$ cat src/rtl/credit_tx_pkg.sv
// Shared configuration for the credit-based transmitter slice.
// Holds the default datapath width used by credit_tx and its FIFO.
package credit_tx_pkg;

  localparam int unsigned PATH_BITS = 8;

endpackage

$ cat src/rtl/credit_tx_fifo.sv
// tx_fifo: power-of-two circular FIFO holding words awaiting credits.
// Ports:
//   clk, rst     clock, asynchronous active-high reset
//   push_valid   producer offers push_data
//   push_data    word to enqueue
//   push_ready   occupancy < DEPTH (registered state only)
//   pop          consumer removes the head word this cycle
//   head         word at the read pointer
//   not_empty    occupancy > 0
module tx_fifo #(
  parameter int unsigned BITS  = 8,
  parameter int unsigned DEPTH = 4
) (
  input  logic            clk,
  input  logic            rst,
  input  logic            push_valid,
  input  logic [BITS-1:0] push_data,
  output logic            push_ready,
  input  logic            pop,
  output logic [BITS-1:0] head,
  output logic            not_empty
);

  localparam int unsigned PW = $clog2(DEPTH);
  localparam int unsigned OW = $clog2(DEPTH + 1);

  logic [BITS-1:0] mem [DEPTH];
  logic [PW-1:0]   wr_ptr;
  logic [PW-1:0]   rd_ptr;
  logic [OW-1:0]   count;
  logic            push;
  logic            do_pop;

  // Readiness derives only from the occupancy register, so a pop in the
  // same cycle never opens a slot for a simultaneous push when full.
  assign push_ready = (count < OW'(DEPTH));
  assign not_empty  = (count != '0);
  assign push       = push_valid && push_ready;
  assign do_pop     = pop && not_empty;
  assign head       = mem[rd_ptr];

  // Pointers wrap naturally because DEPTH is a power of two.
  always_ff @(posedge clk or posedge rst) begin
    if (rst) begin
      wr_ptr <= '0;
      rd_ptr <= '0;
      count  <= '0;
    end else begin
      if (push)   wr_ptr <= wr_ptr + 1'b1;
      if (do_pop) rd_ptr <= rd_ptr + 1'b1;
      case ({push, do_pop})
        2'b10:   count <= count + 1'b1;
        2'b01:   count <= count - 1'b1;
        default: count <= count;
      endcase
    end
  end

  // Storage needs no reset: emptiness is defined by the pointers/occupancy.
  always_ff @(posedge clk) begin
    if (push) mem[wr_ptr] <= push_data;
  end

endmodule

$ cat src/rtl/credit_tx.sv
// credit_tx: credit-gated transmitter. Words are queued in tx_fifo and sent
// one per cycle while credits remain; downstream returns credits via
// credit_in pulses.
// Ports:
//   clk, rst      clock, asynchronous active-high reset
//   push_valid    producer offers push_data
//   push_data     word offered by producer
//   push_ready    FIFO can accept a word this cycle
//   credit_in     one-cycle pulse returning one credit
//   valid_out     registered pulse marking a word on data_out
//   data_out      registered word sent downstream
//   credit_count  current credit counter
//   err_out       sticky: credit returned while counter saturated
module credit_tx
  import credit_tx_pkg::*;
#(
  parameter int unsigned BITS         = PATH_BITS,
  parameter int unsigned DEPTH        = 4,
  parameter int unsigned INIT_CREDITS = 1,
  parameter int unsigned CREDIT_MAX   = 4
) (
  input  logic                            clk,
  input  logic                            rst,
  input  logic                            push_valid,
  input  logic [BITS-1:0]                 push_data,
  output logic                            push_ready,
  input  logic                            credit_in,
  output logic                            valid_out,
  output logic [BITS-1:0]                 data_out,
  output logic [$clog2(CREDIT_MAX+1)-1:0] credit_count,
  output logic                            err_out
);

  localparam int unsigned CW = $clog2(CREDIT_MAX + 1);

  logic            send;
  logic            fifo_has_data;
  logic [BITS-1:0] head;
  logic [CW-1:0]   credit_next;
  logic            err_set;

  // Send uses only registered occupancy and credits; a credit arriving this
  // cycle is usable from the next edge onward.
  assign send = fifo_has_data && (credit_count != '0);

  tx_fifo #(
    .BITS  (BITS),
    .DEPTH (DEPTH)
  ) u_fifo (
    .clk        (clk),
    .rst        (rst),
    .push_valid (push_valid),
    .push_data  (push_data),
    .push_ready (push_ready),
    .pop        (send),
    .head       (head),
    .not_empty  (fifo_has_data)
  );

  // A returned credit and a send in the same cycle cancel, so saturation
  // (and the error flag) only matters when no send happens.
  always_comb begin
    credit_next = credit_count;
    err_set     = 1'b0;
    case ({credit_in, send})
      2'b10: begin
        if (credit_count == CW'(CREDIT_MAX)) err_set = 1'b1;
        else                                 credit_next = credit_count + 1'b1;
      end
      2'b01:   credit_next = credit_count - 1'b1;
      default: credit_next = credit_count;
    endcase
  end

  always_ff @(posedge clk or posedge rst) begin
    if (rst) begin
      valid_out    <= 1'b0;
      data_out     <= '0;
      credit_count <= CW'(INIT_CREDITS);
      err_out      <= 1'b0;
    end else begin
      valid_out    <= send;
      if (send) data_out <= head;
      credit_count <= credit_next;
      if (err_set) err_out <= 1'b1;
    end
  end

endmodule

$ cat config.mk
export PLATFORM = ihp-sg13g2
export DESIGN_NAME = credit_tx
export DESIGN_NICKNAME = d
export VERILOG_FILES = /design/src/rtl/credit_tx_pkg.sv /design/src/rtl/credit_tx_fifo.sv /design/src/rtl/credit_tx.sv
export SDC_FILE = /design/constraint.sdc
export NUM_CORES = 1
export LEC_CHECK = 0
export ABC_AREA = 1
export ABC_CLOCK_PERIOD_IN_PS = 2050
export BUFFER_PORTS_ARGS = -buffer_cell sg13g2_buf_4
export CAP_MARGIN = 10
export CORE_MARGIN = 20
export CORE_UTILIZATION = 45
export CTS_CLUSTER_SIZE = 8
export DETAILED_ROUTE_END_ITERATION = 8
export GPL_ROUTABILITY_DRIVEN = 0
export PLACE_DENSITY = 0.64
export SLEW_MARGIN = 20
export SYNTH_ARGS = -nofsm -noshare
export SYNTH_HDL_FRONTEND = slang
export SYNTH_SLANG_ARGS = --single-unit
$ cat constraint.sdc
create_clock -name clk -period 2.05 [get_ports clk]
set_input_delay 0.1025 -clock clk [delete_from_list [all_inputs] [get_ports clk]]
set_output_delay 0.1025 -clock clk [all_outputs]
set_load 0.03 [all_outputs]
==> results.ini <==
[run_status]
outcome=finished clean

[routing]
vias=1899
ant_nets=0
drt-total-wl_mm=7.08
vias_per_cell=5.39
drc=0
dr.pass1.iters=4
drt_iter0_drc=89
wire_per_inst_um=20.1

[pwr]
p_switching_mw=1.15
p_total_mw=3.91
internal-power_mw=2.77
p_leak_nw=289
p_per_area_mw_per_mm2=754
clockPowerShare_pct=9.8
comb_power_share_pct=33.5
vdd_drop_max_mv=12.1
swShare_pct=29.3
p_seq_share_pct=56.7

[global_routing]
grt_overflow=0
busiest_layer=Metal2
grt_pass1_wl_mm=11.6
grt_use_metal4_pct=0.0719
grt_max_degree=9
antenna_found_initial=0
track_usage_pct=5.27
grt_use_metal3_pct=8.65
grt_pass1_vias=2001
global_route.usage.metal2_pct=12.9

[setup_path]
crit_family=buffers and inverters
worstPathArrival_ns=1.24
cp_max_fo=8
path_buf_inv=4
slowest_stage=dfrbpq_1
reg2reg_from=credit_count[1]
path_depth=8
cp-end-kind=register
crit_type=reg -> reg
crit_path_end=data_out[7]
cpPeakStageDelay_ns=0.24
ff2ff_setup_slack_ns=0.91
crit_chain=inv_4 -> nand3_1 -> nand2_2 -> inv_4 -> buf_1 -> buf_1 -> nor2_1 -> a21oi_1
cp.required_ns=2.16
worstSetupStartpoint=credit_count[1]
reg2reg_to=data_out[7]
startpoint_type=register
r2r_cells=8

[cells_and_area]
post-route-util_pct=55.3
drive_above_1_share_pct=13.6
fin_area_sq_mm=0.00519
final-seq-area_sq_mm=0.00255
stdcell_count=352
nets=362
diodes=0
fillers=527
multi_input_comb_area_sq_mm=0.00159
area_growth_pct=16.3

[job]
cap_violations=0

[clock_tree]
cts_inserted_buffers=9
post-cts-setup-buffers=0
htree_num_levels=3
clkLatencyLatePin_ns=0.23
root_buffer=buf_4
cts_resized=0
path_clk_slew_ns=0.05
cts_num_sinks=52
holdBufCountCts=0
cts_tree=built
cts_max_path_buffers=2

[timing]
holdWs_ns=0.0835
setup_slack_ns=0.915
hold_viol=0
drv_slew=0
fin_crit_ns=1.14
drv_fanout=0
finalCritPeriodShare_pct=55.4
finClkSkew_ns=0.00463
setup-violations-final=0
max_slew.worst_pin.slew_ns=0.235
rsz0062_at_grt=false
fmax_ghz=0.881
relSlewSlack_pct=90.6
fin_setup_tns_ns=0

[placement]
dpl.cell_count=339
portBuffers=25
dpl_cell_area_sq_mm=0.00504
dp_slack_ns=0.925
hpwl_mm=5.42

[synthesis]
synth_cells=276
synth_comb_area_leader=simple AND/OR/NAND/NOR gates
synthSimpleGateAreaFrac_pct=22.2
avgSynthCellArea_sq_um=16.2
ys_ff_latch=52
synthXorXnorAreaFrac_pct=1.30
netlist-cell-type-count=22
yosysSeqAreaShare_pct=57.1
ys_warn_count=1
synth_area_sq_mm=0.00446
synthMuxAreaShare_pct=0
synth_compound_area_share_pct=12.0

[die]
tap_cells=0
dieArea_sq_mm=0.0195
ios=26
core_sq_mm=0.00939
die_w_um=140
num_rows=25
initial_core_util_pct=47.5
die_h_um=140

[worst_hold_path]
hold_path.class=in -> reg

worst min path at each step:
| stage | cells past startpoint | to | start |
|---|---|---|---|
| global route | 3 | err_out | credit_in |
| detailed placement | 2 | err_out | err_out |
| floorplan | 2 | err_out | credit_in |
| CTS | 3 | err_out | credit_in |
| finish | 3 | err_out | credit_in |
| global placement | 2 | u_fifo.mem[1][2] | u_fifo.mem[1][2] |
flip-flops by register name (all words and copies together), names as in the netlist:
name	flops
credit_count	3
data_out	8
err_out	1
u_fifo.count	3
u_fifo.mem	32
u_fifo.rd_ptr	2
u_fifo.wr_ptr	2
valid_out	1
worst min-delay path, stage by stage:
cell and delay [ns]:
buf_4 0.07, nand2_1 0.06, o21ai_1 0.05
kinds of logic after synthesis:
family	Yosys count
AND/OR/NAND/NOR	120
other	1
flip-flops	52
AO/OA/AOI/OAI	59
buffers and inverters	40
XOR/XNOR	4
power by group through the flow:
stage                     logic (mW)  clock network, mW  registers (mW)
after global placement          1.30                  0            2.24
after detailed placement        1.32                  0            2.24
after CTS                       1.33              0.396            2.22
after global routing            1.48              0.425            2.25
final                           1.31              0.383            2.22
after floorplan                0.889                  0            2.29
per-layer routing:
layer	up-vias	wire length [um]
Metal3	14	3310
Metal1	1039	-
Metal5	-	0
Metal4	0	75
Metal2	846	3690
cell usage after synthesis:
master | n | area [sq um]
dfrbpq_1 | 52 | 2550
nand2_1 | 46 | 334
o21ai_1 | 42 | 381
inv_1 | 23 | 125
nand2b_1 | 18 | 163
nor2_1 | 18 | 131
a21oi_1 | 17 | 154
nand3_1 | 17 | 154
and2_1 | 8 | 72.6
buf_4 | 8 | 116
nand2_2 | 6 | 65.3
buf_2 | 3 | 27.2
inv_2 | 3 | 21.8
inv_4 | 3 | 32.7
xnor2_1 | 3 | 43.5
nor2_2 | 2 | 21.8
nor2b_1 | 2 | 18.1
nand3b_1 | 1 | 12.7
nand4_1 | 1 | 10.9
nor3_1 | 1 | 9.07
tiehi | 1 | 7.26
xor2_1 | 1 | 14.5
layout by cell type, fill, tap and decap left out, types with 2 or more instances in the layout:
master    instances
nor2_2            2
nand2b_1         18
dfrbpq_1         52
nand2_1          46
inv_2             3
nand3_1          17
tiehi            32
inv_4             3
buf_4            34
nand2_2           6
a21oi_1          17
buf_1            18
inv_1            27
nor2b_1           2
and2_1            8
nor2_1           18
o21ai_1          42
xnor2_1           3
area by class of cell:
| type | instances | share of cell area (%) |
|---|---|---|
| multi-input combinational | 183 | 30.5 |
| clock buffer | 9 | 2.52 |
| sequential | 52 | 49.1 |
| clock inverter | 4 | 0.419 |
| tie | 32 | 4.47 |
| timing repair buffer | 43 | 9.51 |
| inverter | 29 | 3.46 |
(Power assumes the default switching activity.)
